$ cat config.mk
export PLATFORM = asap7
export DESIGN_NAME = stream_demux_1ton
export DESIGN_NICKNAME = d
export VERILOG_FILES = /design/src/rtl/stream_demux_pkg.sv /design/src/rtl/stream_demux_1ton_sel_decoder.sv /design/src/rtl/stream_demux_1ton.sv
export SDC_FILE = /design/constraint.sdc
export NUM_CORES = 1
export LEC_CHECK = 0
export BUFFER_PORTS_ARGS = -buffer_cell BUFx3_ASAP7_75t_R
export CAP_MARGIN = 20
export CORE_ASPECT_RATIO = 1.5
export CORE_MARGIN = 1
export CORE_UTILIZATION = 45
export CORNER = WC
export DETAILED_ROUTE_END_ITERATION = 12
export MAX_ROUTING_LAYER = M5
export PLACE_DENSITY = 0.83
export SKIP_LAST_GASP = 1
export SYNTH_ARGS = -nofsm -noshare
export SYNTH_HDL_FRONTEND = slang
export SYNTH_HIERARCHICAL = 1
export SYNTH_MINIMUM_KEEP_SIZE = 0
export SYNTH_SLANG_ARGS = --single-unit
$ cat constraint.sdc
# times in ps, capacitances in fF
create_clock -name CLK -period 320 [get_ports CLK]
set_clock_uncertainty 10 [all_clocks]
set_input_delay 48 -clock CLK [delete_from_list [all_inputs] [get_ports CLK]]
set_output_delay 48 -clock CLK [all_outputs]
set_load 1 [all_outputs]
$ cat src/rtl/stream_demux_pkg.sv
// Shared types and constants for the 1-to-N stream demultiplexer.
// Provides the holding-stage state enum, select-width helper and counter width.
package stream_demux_pkg;

  typedef enum logic {
    EMPTY = 1'b0,
    HOLD  = 1'b1
  } state_e;

  localparam int ERRCNT_W = 8;

  // Select width: at least one bit, even for degenerate N.
  function automatic int calc_sw(input int n);
    return (n > 1) ? $clog2(n) : 1;
  endfunction

endpackage

$ cat src/rtl/stream_demux_1ton_sel_decoder.sv
// Select decoder: SW-bit channel index to N-bit onehot plus out-of-range flag.
// Ports: sel_i (index), onehot_o (N-bit onehot, 0 when out of range), oor_o.
module sel_decoder #(
  parameter int N  = 4,
  parameter int SW = 2
) (
  input  logic [SW-1:0] sel_i,
  output logic [N-1:0]  onehot_o,
  output logic          oor_o
);

  always_comb begin
    onehot_o = '0;
    oor_o    = 1'b1;
    for (int i = 0; i < N; i++) begin
      if (sel_i == SW'(i)) begin
        onehot_o[i] = 1'b1;
        oor_o       = 1'b0;
      end
    end
  end

endmodule

$ cat src/rtl/stream_demux_1ton.sv
// Registered 1-to-N stream demux with broadcast; one holding stage, 1-cycle latency.
// Ports: CLK, RST_N (sync, active-low); IN_DATA/IN_VALID/IN_READY, SEL, BCAST in;
//   OUT_DATA shared, OUT_VALID/OUT_READY per channel; ERR drop pulse.
//   Optional ERR_CNT (saturating drop counter) when STREAM_DEMUX_ERRCNT_EN is defined.
module stream_demux_1ton
  import stream_demux_pkg::*;
#(
  parameter  int W  = 8,
  parameter  int N  = 4,
  localparam int SW = calc_sw(N)
) (
  input  logic          CLK,
  input  logic          RST_N,
  input  logic [W-1:0]  IN_DATA,
  input  logic          IN_VALID,
  output logic          IN_READY,
  input  logic [SW-1:0] SEL,
  input  logic          BCAST,
  output logic [W-1:0]  OUT_DATA,
  output logic [N-1:0]  OUT_VALID,
  input  logic [N-1:0]  OUT_READY,
  output logic          ERR
`ifdef STREAM_DEMUX_ERRCNT_EN
  ,
  output logic [ERRCNT_W-1:0] ERR_CNT
`endif
);

  state_e         state_q, state_d;
  logic [N-1:0]   mask_q, mask_d;
  logic [W-1:0]   data_q, data_d;
  logic           err_q, err_d;

  logic [N-1:0]   sel_oh;
  logic           sel_oor;
  logic [N-1:0]   remain;
  logic           drain;
  logic           accept;
  logic           acc_bc;
  logic           acc_uc;
  logic           acc_drop;

  sel_decoder #(
    .N  (N),
    .SW (SW)
  ) u_dec (
    .sel_i    (SEL),
    .onehot_o (sel_oh),
    .oor_o    (sel_oor)
  );

  // Bits still waiting after this cycle's handshakes.
  assign remain = mask_q & ~OUT_READY;
  assign drain  = (state_q == HOLD) && (remain == '0);

  assign IN_READY = RST_N & ((state_q == EMPTY) | drain);
  assign accept   = IN_VALID & IN_READY;

  assign acc_bc   = accept & BCAST;
  assign acc_uc   = accept & ~BCAST & ~sel_oor;
  assign acc_drop = accept & ~BCAST & sel_oor;

  always_comb begin
    mask_d  = remain;
    data_d  = data_q;
    err_d   = 1'b0;
    state_d = state_q;

    unique case (1'b1)
      acc_bc: begin
        mask_d = '1;
        data_d = IN_DATA;
      end
      acc_uc: begin
        mask_d = sel_oh;
        data_d = IN_DATA;
      end
      // Dropped item: remain is already 0 here (EMPTY or draining).
      acc_drop: begin
        err_d = 1'b1;
      end
      default: begin
      end
    endcase

    case (state_q)
      EMPTY:   state_d = (mask_d != '0) ? HOLD : EMPTY;
      HOLD:    state_d = (mask_d != '0) ? HOLD : EMPTY;
      default: state_d = EMPTY;
    endcase
  end

  always_ff @(posedge CLK) begin
    if (!RST_N) begin
      state_q <= EMPTY;
      mask_q  <= '0;
      data_q  <= '0;
      err_q   <= 1'b0;
    end else begin
      state_q <= state_d;
      mask_q  <= mask_d;
      data_q  <= data_d;
      err_q   <= err_d;
    end
  end

  assign OUT_DATA  = data_q;
  assign OUT_VALID = (state_q == HOLD) ? mask_q : '0;
  assign ERR       = err_q;

`ifdef STREAM_DEMUX_ERRCNT_EN
  logic [ERRCNT_W-1:0] cnt_q, cnt_d;

  always_comb begin
    cnt_d = cnt_q;
    if (err_q && (cnt_q != {ERRCNT_W{1'b1}})) begin
      cnt_d = cnt_q + 1'b1;
    end
  end

  always_ff @(posedge CLK) begin
    if (!RST_N) begin
      cnt_q <= '0;
    end else begin
      cnt_q <= cnt_d;
    end
  end

  assign ERR_CNT = cnt_q;
`endif

endmodule

# ---- Word-level counts from Yosys, hierarchy flattened
# Cells that the tools add are included.
dict set report op_classes {
  n_eq_ne 3
  muxes 12
  n_bitwise 12
  n_reduce_logical 5
}
# cell count
set op_table {}
lappend op_table {{2-to-1 mux 1 bit} 10}
lappend op_table {{one-hot mux 4 bit (2 select lines)} 1}
lappend op_table {{AND 1 bit} 6}
lappend op_table {{AND 4 bit} 1}
lappend op_table {{== test 2 bit, second input constant} 2}
lappend op_table {{logical NOT 4 bit} 1}
lappend op_table {{2-to-1 mux 4 bit} 1}
lappend op_table {{NOT 4 bit} 1}
lappend op_table {{nonzero test 4 bit} 1}
lappend op_table {{NOT 1 bit} 3}
lappend op_table {{== test 2 x 1 -> 1 bit, second input constant} 1}
lappend op_table {{logical NOT 2 bit} 1}
lappend op_table {{OR reduction 2 bit} 1}
lappend op_table {{logical AND 1 bit} 1}
lappend op_table {{OR 1 bit} 1}
dict set report word_totals {
  register_bits 14
  inputBits 18
  out_inout_bits 14
}

# ---- Logic depth before layout (Yosys ltp)
# Gate-level depths: netlist of run 1.
dict set report depth {
  word_depth 12
  depth_mapped 7
  ltp_nobuf 5
}

# ---- Hierarchy
# The synthesis of run 1 kept the hierarchy.
# module n_inst cells_per_inst area_each_um2 seq_area_each_um2
set modules_own_cells {}
lappend modules_own_cells {stream_demux_1ton 1 86 11.562 4.082}
lappend modules_own_cells {sel_decoder 1 7 0.583 0.000}

# ---- Worst setup path after synthesis of run 1
# OpenSTA, ideal clock, no wires.
dict set report synth_path {
  kind {register to register}
  start {reg mask_q[2]}
  end {reg mask_q[3]}
  arrival_ps 337.9
  t_required_ps 302.1
  setup_slack_ps -35.8
  path_stages_with_launch 7
  path_buffers 2
  synth_period_minus_slack_ps 355.8
  cell_sequence {DFFHQNx1 > OA22x2 > AO21x2 > BUFx6f > AO21x1 > OA211x2 > BUFx6f}
}
dict set report synth_via {
  elab_chain_cells 9
}
# element line_no
set synth_rtl {}
lappend synth_rtl {{from (decl)} stream_demux_1ton.sv:30} ;# logic [N-1:0] mask_q, mask_d;
lappend synth_rtl {{from (signal assigned)} stream_demux_1ton.sv:101} ;# mask_q <= mask_d;
lappend synth_rtl {{AND 4 bit *} stream_demux_1ton.sv:53} ;# assign remain = mask_q & ~OUT_READY;
lappend synth_rtl {{logical NOT 4 bit *} stream_demux_1ton.sv:54} ;# assign drain = (state_q == HOLD) && (remain == '0);
lappend synth_rtl {{logical AND 1 bit *} stream_demux_1ton.sv:54}
lappend synth_rtl {{OR 1 bit *} stream_demux_1ton.sv:56} ;# assign IN_READY = RST_N & ((state_q == EMPTY) | drain);
lappend synth_rtl {{AND 1 bit *} stream_demux_1ton.sv:56}
lappend synth_rtl {{AND 1 bit *} stream_demux_1ton.sv:57} ;# assign accept = IN_VALID & IN_READY;
lappend synth_rtl {{AND 1 bit (2 in a row)} stream_demux_1ton.sv:60} ;# assign acc_uc = accept & ~BCAST & ~sel_oor;
lappend synth_rtl {{one-hot mux 4 bit (2 select lines) *} stream_demux_1ton.sv:69} ;# unique case (1'b1)
# Every way passes the cells marked *; elsewhere a longest branch is shown, timed or not.
# A chain may end at the register's enable or synchronous reset.

# ---- Worst setup path after layout of run 1
dict set report layout_path {
  start {reg mask_q[3]}
  end {out IN_READY}
}
dict set report layout_via {
  elab_chain_cells 5
}
# element line_no
set layout_rtl {}
lappend layout_rtl {{AND 4 bit} stream_demux_1ton.sv:53}
lappend layout_rtl {{logical NOT 4 bit} stream_demux_1ton.sv:54}
lappend layout_rtl {{logical AND 1 bit} stream_demux_1ton.sv:54}
lappend layout_rtl {{OR 1 bit} stream_demux_1ton.sv:56}
lappend layout_rtl {{AND 1 bit} stream_demux_1ton.sv:56}
lappend layout_rtl {{to (decl)} stream_demux_1ton.sv:16} ;# output logic IN_READY,
# Every way passes these cells.

==> summary.txt, run 1 <==
Outcome
  – Outcome: finished with violations
  – Violated checks: negative setup slack

STA
  – Final setup fails: 14
  – Worst Max-Slew Pin Slew: around 77 ps
  – Final hold vios: 0
  – Fmax: approximately 2700 MHz
  – Setup TNS: -508 ps
  – Final Slew Violations: 0
  – Rel. slew slack: 75.8%
  – Post-layout worst setup margin: -53.8 ps
  – Final min period: 374 ps
  – Final Cycle Share: 117%
  – RSZ-0062 raised after global routing: yes

Yosys
  – Post-synthesis adder-cell area fraction: 0%
  – Synth unique cells: 22
  – Yosys top cell area share: 33.6%
  – Mapped Cells: 93
  – Avg Inst Size Synth: 0.131 µm²
  – Synth Flop Type: DFFHQNx1
  – Synthesized Nets: 111
  – Count leader, synth: DFFHQNx1
  – Seq cells post-synth: 14
  – Synth top cells by count: DFFHQNx1 (14), OA211x2 (13), AO21x1 (11)
  – Largest family of logic cells by synthesized area: compound AO/OA/AOI/OAI gates
  – Xor and xnor area share after synthesis: 0%
  – Compound-Gate Fraction of Synth Area: between 20 and 30%
  – Area contributors post-synth: DFFHQNx1 (34%), OA211x2 (12%), BUFx6f (12%), AO21x1 (7.9%), NOR2x1 (5.8%)
  – Async set-reset flop share out of synthesis: 0%
  – Syn Std Cell Area: 12.1 µm²
  – Synth warn: 33
  – Yosys top cell by area: DFFHQNx1
  – Post-synthesis sequential area ratio: between 30% and 40%
  – Area share of and/or/nand/nor cells after synthesis: between 10% and 20%

Setup path
  – Required @ worst endpoint: 262 ps
  – WP buf/inv: 2
  – Crit path kind: register to output pin
  – CP startpoint kind: register
  – Crit Path Max Fanout: 2
  – Crit. End Element: output pin
  – CP most frequent cell: BUFx6f
  – Max stage delay on crit path: around 87 ps
  – CP arrival: around 320 ps
  – Cell Chain, Critical Path: OA22x2 -> AO21x2 -> BUFx6f -> AND2x4 -> BUFx6f
  – Worst path top cell family by delay: compound AO/OA/AOI/OAI gates
  – CP max-delay cell: DFFHQNx1

Final layout
  – Filler cell count: 159
  – Share of layout cells above drive strength 1: 65.6%
  – Area Overhead vs Synth: 32.2%
  – Final nets: 148
  – ANT cells: 0
  – Layout Cells excl Fill: 174
  – Fin area: around 16 µm²

Clock tree
  – CTS Root Cell: BUFx2
  – H-tree Lvls: 1
  – Sink Count: 14
  – Clock-pin slew on the worst setup and hold paths: 37 ps
  – TritonCTS Buffers: 3
  – Hold Buf Count CTS: 0
  – Worst-case clock buffer depth: 2
  – Clock latency at the later pin of the worst-skew pair: 61 ps
  – CTS tree: built

Drt
  – Antenna-violating nets left: 0
  – Wire length on M2: 81 µm
  – 1st-iter DRT viols: 7
  – Post-route DRC: 0
  – First-pass iteration count of the detailed router: 2
  – M3 WL post-DR: 124 µm
  – Final wirelength: about 240 µm
  – Routed vias/inst: between 5 and 6
  – M4 WL post-DR: 14 µm
  – Vias post-DR: 914
  – Drt wl/cell: 1.37 µm

Place
  – Cell area after placement: 15.2 µm²
  – Cell count after placement: 167
  – Placement Setup Slack: -13.6 ps
  – Placer's final routability congestion estimate: 0.550
  – Post-DP HPWL: around 190 µm
  – PortBufs: 31

Power
  – Logic pwr share: 29.5%
  – P_sw: 0.0243 mW
  – Maximum vdd drop: 0.00254 V
  – Switching share of total power: 26.3%
  – Clock network fraction of design power: 21.4%
  – Internal: 0.0680 mW
  – LEAKAGE: between 200 and 250 nW
  – Seq pwr share: roughly 49%
  – PD cells: 5770 mW/mm²

Global routing
  – Vias in the first global route: 906
  – Total track usage: around 7.7%
  – Total grt overflow: 0
  – First-pass GRT wire length: 382 µm
  – Pin count of the biggest net entering global routing: 15

Die
  – Starting density of the core: 46.4%
  – CORE AREA: 26.2 µm²
  – Floorplan row count: 23
  – Die width: 6.24 µm
  – I/O Pins: 32
  – Die height: 8.36 µm
  – Die ar.: about 52 µm²

Flow run
  – Max capacitance violation total: 0

Worst hold path
  – Hold crit path type: primary input to register
[timing repair]
action | in CTS | in global routing
gates resized for setup | 3 | 5
endpoints found under the hold margin | 0 | 0
setup buffers | 2 | 1
endpoints found under the setup margin | 12 | 14
pin swaps | 4 | 2
cloned | 1 | 0
[per-layer routing]
layer	vias up	part of all wire [%]	GRT usage, %
M7	-	0	-
M6	0	0	-
M5	0	8.0	3.95
M4	22	5.9	1.30
M3	44	52	12.3
M2	474	34	11.3
M1	374	-	-
[logic make-up (layout without fill, tap and decap cells)]
logic type | after synthesis | count (layout)
other cells | 1 | 1
compound gates | 33 | 33
buf+inv | 28 | 62
flops | 14 | 14
simple gates | 17 | 18
[cells in the final DEF, fill, tap and decap left out, drive strengths merged]
cell type | synthesis | layout
BUF | 16 | 50
OAI21 | 2 | 2
OA21 | 2 | 2
OA211 | 13 | 13
NOR2 | 8 | 8
OR2 | 2 | 2
AND2 | 3 | 3
AND4 | 2 | 2
OA22 | 3 | 3
OAI22 | 1 | 1
DFFHQN | 14 | 14
NAND2 | 2 | 3
TIELO | 1 | 1
INV | 12 | 12
AO21 | 12 | 12
[state kept, by name, indices dropped and copies added, names as in the netlist]
name and flops:
ERR 1, mask_q 4, state_q 1, OUT_DATA 8
[worst register-to-register path, stage by stage (launching register included)]
cell and delay [ps]:
DFFHQNx1 87, OA22x2 45, AO21x2 42, BUFx2 34, BUFx6f 33, BUFx6f 31
AO21x1 30, OA211x2 51
[power by group through the flow]
stage / Clock, mW / Combinational [mW] / Sequential (mW)
6_report: 0.0198 / 0.0273 / 0.0455
5_1_grt: 0.0215 / 0.0284 / 0.0456
4_1_cts: 0.0198 / 0.0268 / 0.0455
3_5_place_dp: 0 / 0.0256 / 0.0471
3_3_place_gp: 0 / 0.0253 / 0.0471
2_1_floorplan: 0 / 0.0191 / 0.0479
[stage by stage]
stage               total power, mW  hold WS [ps]  util [%]
floorplan                    0.0670          76.3         -
global placement             0.0723          91.9      58.2
detailed placement           0.0727          92.1      58.2
CTS                          0.0921          19.6      60.6
global route                 0.0955          15.4      61.4
finish                       0.0926          19.6      61.4
[cell type report]
| class | instances | area [µm²] | area share, % |
|---|---|---|---|
| clock buffers | 3 | 0.219 | 1.36 |
| inverters | 12 | 0.714 | 4.45 |
| multi-input cells | 51 | 5.50 | 34.2 |
| flip-flops and latches | 14 | 4.08 | 25.4 |
| well taps | 46 | 1.34 | 8.36 |
| tie cells | 1 | 0.0437 | 0.272 |
| repair buffers | 47 | 4.16 | 25.9 |
[path summary, 6_finish.rpt]
kind,slack [ps],depth (start not counted),startpoint,endpoint
hold reg to reg,134,3,OUT_DATA[2]$_SDFFE_PN0P_,OUT_DATA[2]$_SDFFE_PN0P_
setup reg to reg,-46,7,mask_q[3]$_SDFF_PN0_,OUT_DATA[1]$_SDFFE_PN0P_
hold / removal,20,2,IN_DATA[4],OUT_DATA[4]$_SDFFE_PN0P_
setup / recovery,-54,5,mask_q[3]$_SDFF_PN0_,IN_READY
No activity file was read; power rests on OpenSTA's default activity.
==> run 2, diff against run 1 <==
--- a/config.mk
+++ b/config.mk
@@ -5,15 +5,15 @@
 export SDC_FILE = /design/constraint.sdc
 export NUM_CORES = 1
 export LEC_CHECK = 0
-export BUFFER_PORTS_ARGS = -buffer_cell BUFx3_ASAP7_75t_R
 export CAP_MARGIN = 20
 export CORE_ASPECT_RATIO = 1.5
 export CORE_MARGIN = 1
-export CORE_UTILIZATION = 45
+export CORE_UTILIZATION = 50
 export CORNER = WC
 export DETAILED_ROUTE_END_ITERATION = 12
+export DONT_BUFFER_PORTS = 1
 export MAX_ROUTING_LAYER = M5
-export PLACE_DENSITY = 0.83
+export PLACE_DENSITY = 0.77
 export SKIP_LAST_GASP = 1
 export SYNTH_ARGS = -nofsm -noshare
 export SYNTH_HDL_FRONTEND = slang
==> run 2 against run 1 <==
  * The flow still finishes with violations (negative setup slack)
  * Maximum frequency is 4.8% higher
  * Critical path type unchanged
  * Clock power is 28% higher
  * Highest routed layer unchanged
  * Critical path depth is 1 lower
  * Wire length is 5.9% lower
==> summary.txt, run 2 (same netlist as run 1, synthesis figures left out) <==
Setup path
  – Max stage delay on crit path: 89 ps (was 87 ps)
  – Crit. End Element: output pin (unchanged)
  – Critical path capture point: IN_READY (unchanged)
  – Stages on worst setup path: 4 (was 5)
  – WP buf/inv: 1 (was 2)
  – CP startpoint: mask_q[0]$_SDFF_PN0_ (was mask_q[3]$_SDFF_PN0_)
  – Crit path kind: register to output pin (unchanged)
  – CP arrival: 299 ps (was 316 ps)
  – Cell Chain, Critical Path: OA22x2 -> AO21x2 -> BUFx6f -> AND2x4 (was OA22x2 -> AO21x2 -> BUFx6f -> AND2x4 -> BUFx6f)
  – RR Startpoint: mask_q[0]$_SDFF_PN0_ (was mask_q[3]$_SDFF_PN0_)
  – Worst path top cell family by delay: flip-flops (was compound AO/OA/AOI/OAI gates)
  – R2r worst-path depth: 6 (was 7)
  – Crit Path Max Fanout: 2 (unchanged)
  – Required @ worst endpoint: 262 ps (about the same)
  – CP max-delay cell: DFFHQNx1 (unchanged)
  – Reg2Reg Setup Slack: -34 ps (was -46 ps)
  – R2r endpoint: OUT_DATA[7]$_SDFFE_PN0P_ (was OUT_DATA[1]$_SDFFE_PN0P_)
  – CP startpoint kind: register (unchanged)

STA
  – Post-layout worst setup margin: -36.8 ps (was -53.8 ps)
  – Final hold vios: 0 (unchanged)
  – Final setup fails: 14 (unchanged)
  – Fmax: 2800 MHz (was 2680 MHz)
  – Hold_ws: 3.77 ps (was 19.6 ps)
  – Rel. slew slack: 81.5% (was 75.8%)
  – Final Cycle Share: 112% (was 117%)
  – Final min period: 357 ps (was 374 ps)
  – Worst Max-Slew Pin Slew: 59.1 ps (was 77.4 ps)
  – Setup TNS: -303 ps (was -508 ps)
  – RSZ-0062 raised after global routing: yes (unchanged)
  – Final Slew Violations: 0 (unchanged)

Global routing
  – Pin count of the biggest net entering global routing: 12 (was 15)
  – Total track usage: 7.83% (was 7.73%)
  – First-pass GRT wire length: 357 µm (was 382 µm)
  – Total grt overflow: 0 (unchanged)
  – Vias in the first global route: 835 (was 906)

Drt
  – Vias post-DR: 813 (was 914)
  – Post-route DRC: 0 (unchanged)
  – Final wirelength: 224 µm (was 238 µm)
  – Antenna-violating nets left: 0 (unchanged)
  – Drt wl/cell: 1.52 µm (was 1.37 µm)
  – Routed vias/inst: 5.53 (was 5.25)
  – 1st-iter DRT viols: 1 (was 7)
  – First-pass iteration count of the detailed router: 3 (was 2)

Clock tree
  – TritonCTS Buffers: 3 (unchanged)
  – Worst-case clock buffer depth: 2 (unchanged)
  – Clock-pin slew on the worst setup and hold paths: 42 ps (was 37 ps)
  – Sink Count: 14 (unchanged)
  – Clock latency at the later pin of the worst-skew pair: 64 ps (was 61 ps)
  – CTS Root Cell: BUFx2 (unchanged)
  – H-tree Lvls: 1 (unchanged)
  – CTS tree: built (unchanged)

Power
  – Tot Pwr: 0.0907 mW (was 0.0926 mW)
  – Seq pwr share: 50.1% (was 49.2%)
  – Switching share of total power: 25.9% (was 26.3%)
  – PD cells: 6660 mW/mm² (was 5770 mW/mm²)
  – Maximum vdd drop: 0.00261 V (was 0.00254 V)
  – P_sw: 0.0235 mW (was 0.0243 mW)
  – Internal: 0.0670 mW (was 0.0680 mW)
  – Logic pwr share: 21.8% (was 29.5%)
  – LEAKAGE: 163 nW (was 224 nW)
  – Clock network fraction of design power: 28.0% (was 21.4%)

Final layout
  – Number of flip-flops in the largest register: 8 (unchanged)
  – Fin area: 13.6 µm² (was 16.1 µm²)
  – Final nets: 122 (was 148)
  – Filler cell count: 138 (was 159)
  – Most frequent cells in the layout: BUFx2 (21), DFFHQNx1 (14), OA211x2 (13) (was BUFx3 (30), BUFx2 (16), DFFHQNx1 (14))
  – ANT cells: 0 (unchanged)
  – Layout Cells excl Fill: 147 (was 174)
  – Final core occ: 57.4% (was 61.4%)
  – Area Overhead vs Synth: 12.1% (was 32.2%)
  – Most common cell after layout, fill and taps aside: BUFx2 (was BUFx3)
  – Share of layout cells above drive strength 1: 57.3% (was 65.6%)

Place
  – Post-DP HPWL: 173 µm (was 191 µm)
  – PortBufs: 0 (was 31)
  – Placer's final routability congestion estimate: 0.509 (was 0.550)
  – Cell count after placement: 129 (was 167)
  – Cell area after placement: 12.1 µm² (was 15.2 µm²)
  – Placement Setup Slack: -12.0 ps (was -13.6 ps)

Die
  – I/O Pins: 32 (unchanged)
  – Die width: 6.02 µm (was 6.24 µm)
  – Floorplan row count: 22 (was 23)
  – Die height: 8.04 µm (was 8.36 µm)
  – Die ar.: 48.4 µm² (was 52.2 µm²)
  – Starting density of the core: 51.2% (was 46.4%)
  – CORE AREA: 23.7 µm² (was 26.2 µm²)

Flow run
  – Max capacitance violation total: 0 (unchanged)

Outcome
  – Violated checks: negative setup slack (unchanged)
  – Outcome: finished with violations (unchanged)

Worst hold path
  – Hold crit path type: primary input to register (unchanged)
## run 2: layer usage
layer  routed length (µm)  global-route usage, %  vias up
M4                     21                   2.16       22
M5                     23                   5.27        0
M3                    117                   13.0       43
M2                     61                   8.70      425
M1                      -                      -      323
M7                      0                      -        -
M6                      0                      -        0
## run 2: worst min path at each step
stage           start                  endpoint  slack (ps)  cells past startpoint
6_report       SEL[0]      mask_q[0]$_SDFF_PN0_           4                      2
3_3_place_gp    RST_N        state_q$_SDFF_PN0_          44                      1
2_1_floorplan   RST_N        state_q$_SDFF_PN0_          76                      2
4_1_cts         RST_N  OUT_DATA[6]$_SDFFE_PN0P_         0.6                      1
3_5_place_dp    RST_N        state_q$_SDFF_PN0_          45                      1
5_1_grt        SEL[0]      mask_q[0]$_SDFF_PN0_           3                      2
## run 2: worst reg2reg max path, delay by kind of cell, from the launching register on
| kind | cells | stage delay (ps) |
|---|---|---|
| compound gates | 4 | 173 |
| flops | 1 | 89 |
| buf+inv | 2 | 78 |
## run 2: layout make-up
class,instances,area [µm²],area share (%)
multi-input cells,51,5.50,40.4
flip-flops and latches,14,4.08,30.0
repair buffers,21,1.66,12.2
well taps,44,1.28,9.42
inverters,12,0.714,5.25
clock buffers,4,0.335,2.46
tie cells,1,0.0437,0.321
## run 2: power by group through the flow
stage	Sequential, mW	Clock, mW	Combinational, mW
after floorplan	0.0479	0	0.0191
after detailed placement	0.0471	0	0.0167
after global routing	0.0456	0.0265	0.0208
final	0.0455	0.0254	0.0198
after global placement	0.0471	0	0.0164
after CTS	0.0455	0.0253	0.0193
## run 2: what timing repair did
action	4_1_cts	5_1_grt
endpoints found under the hold margin	13	1
hold buffers	10	1
cloned	0	1
pin swaps	3	4
resized for setup	4	2
setup endpoints to repair	11	13
setup buffers	2	0
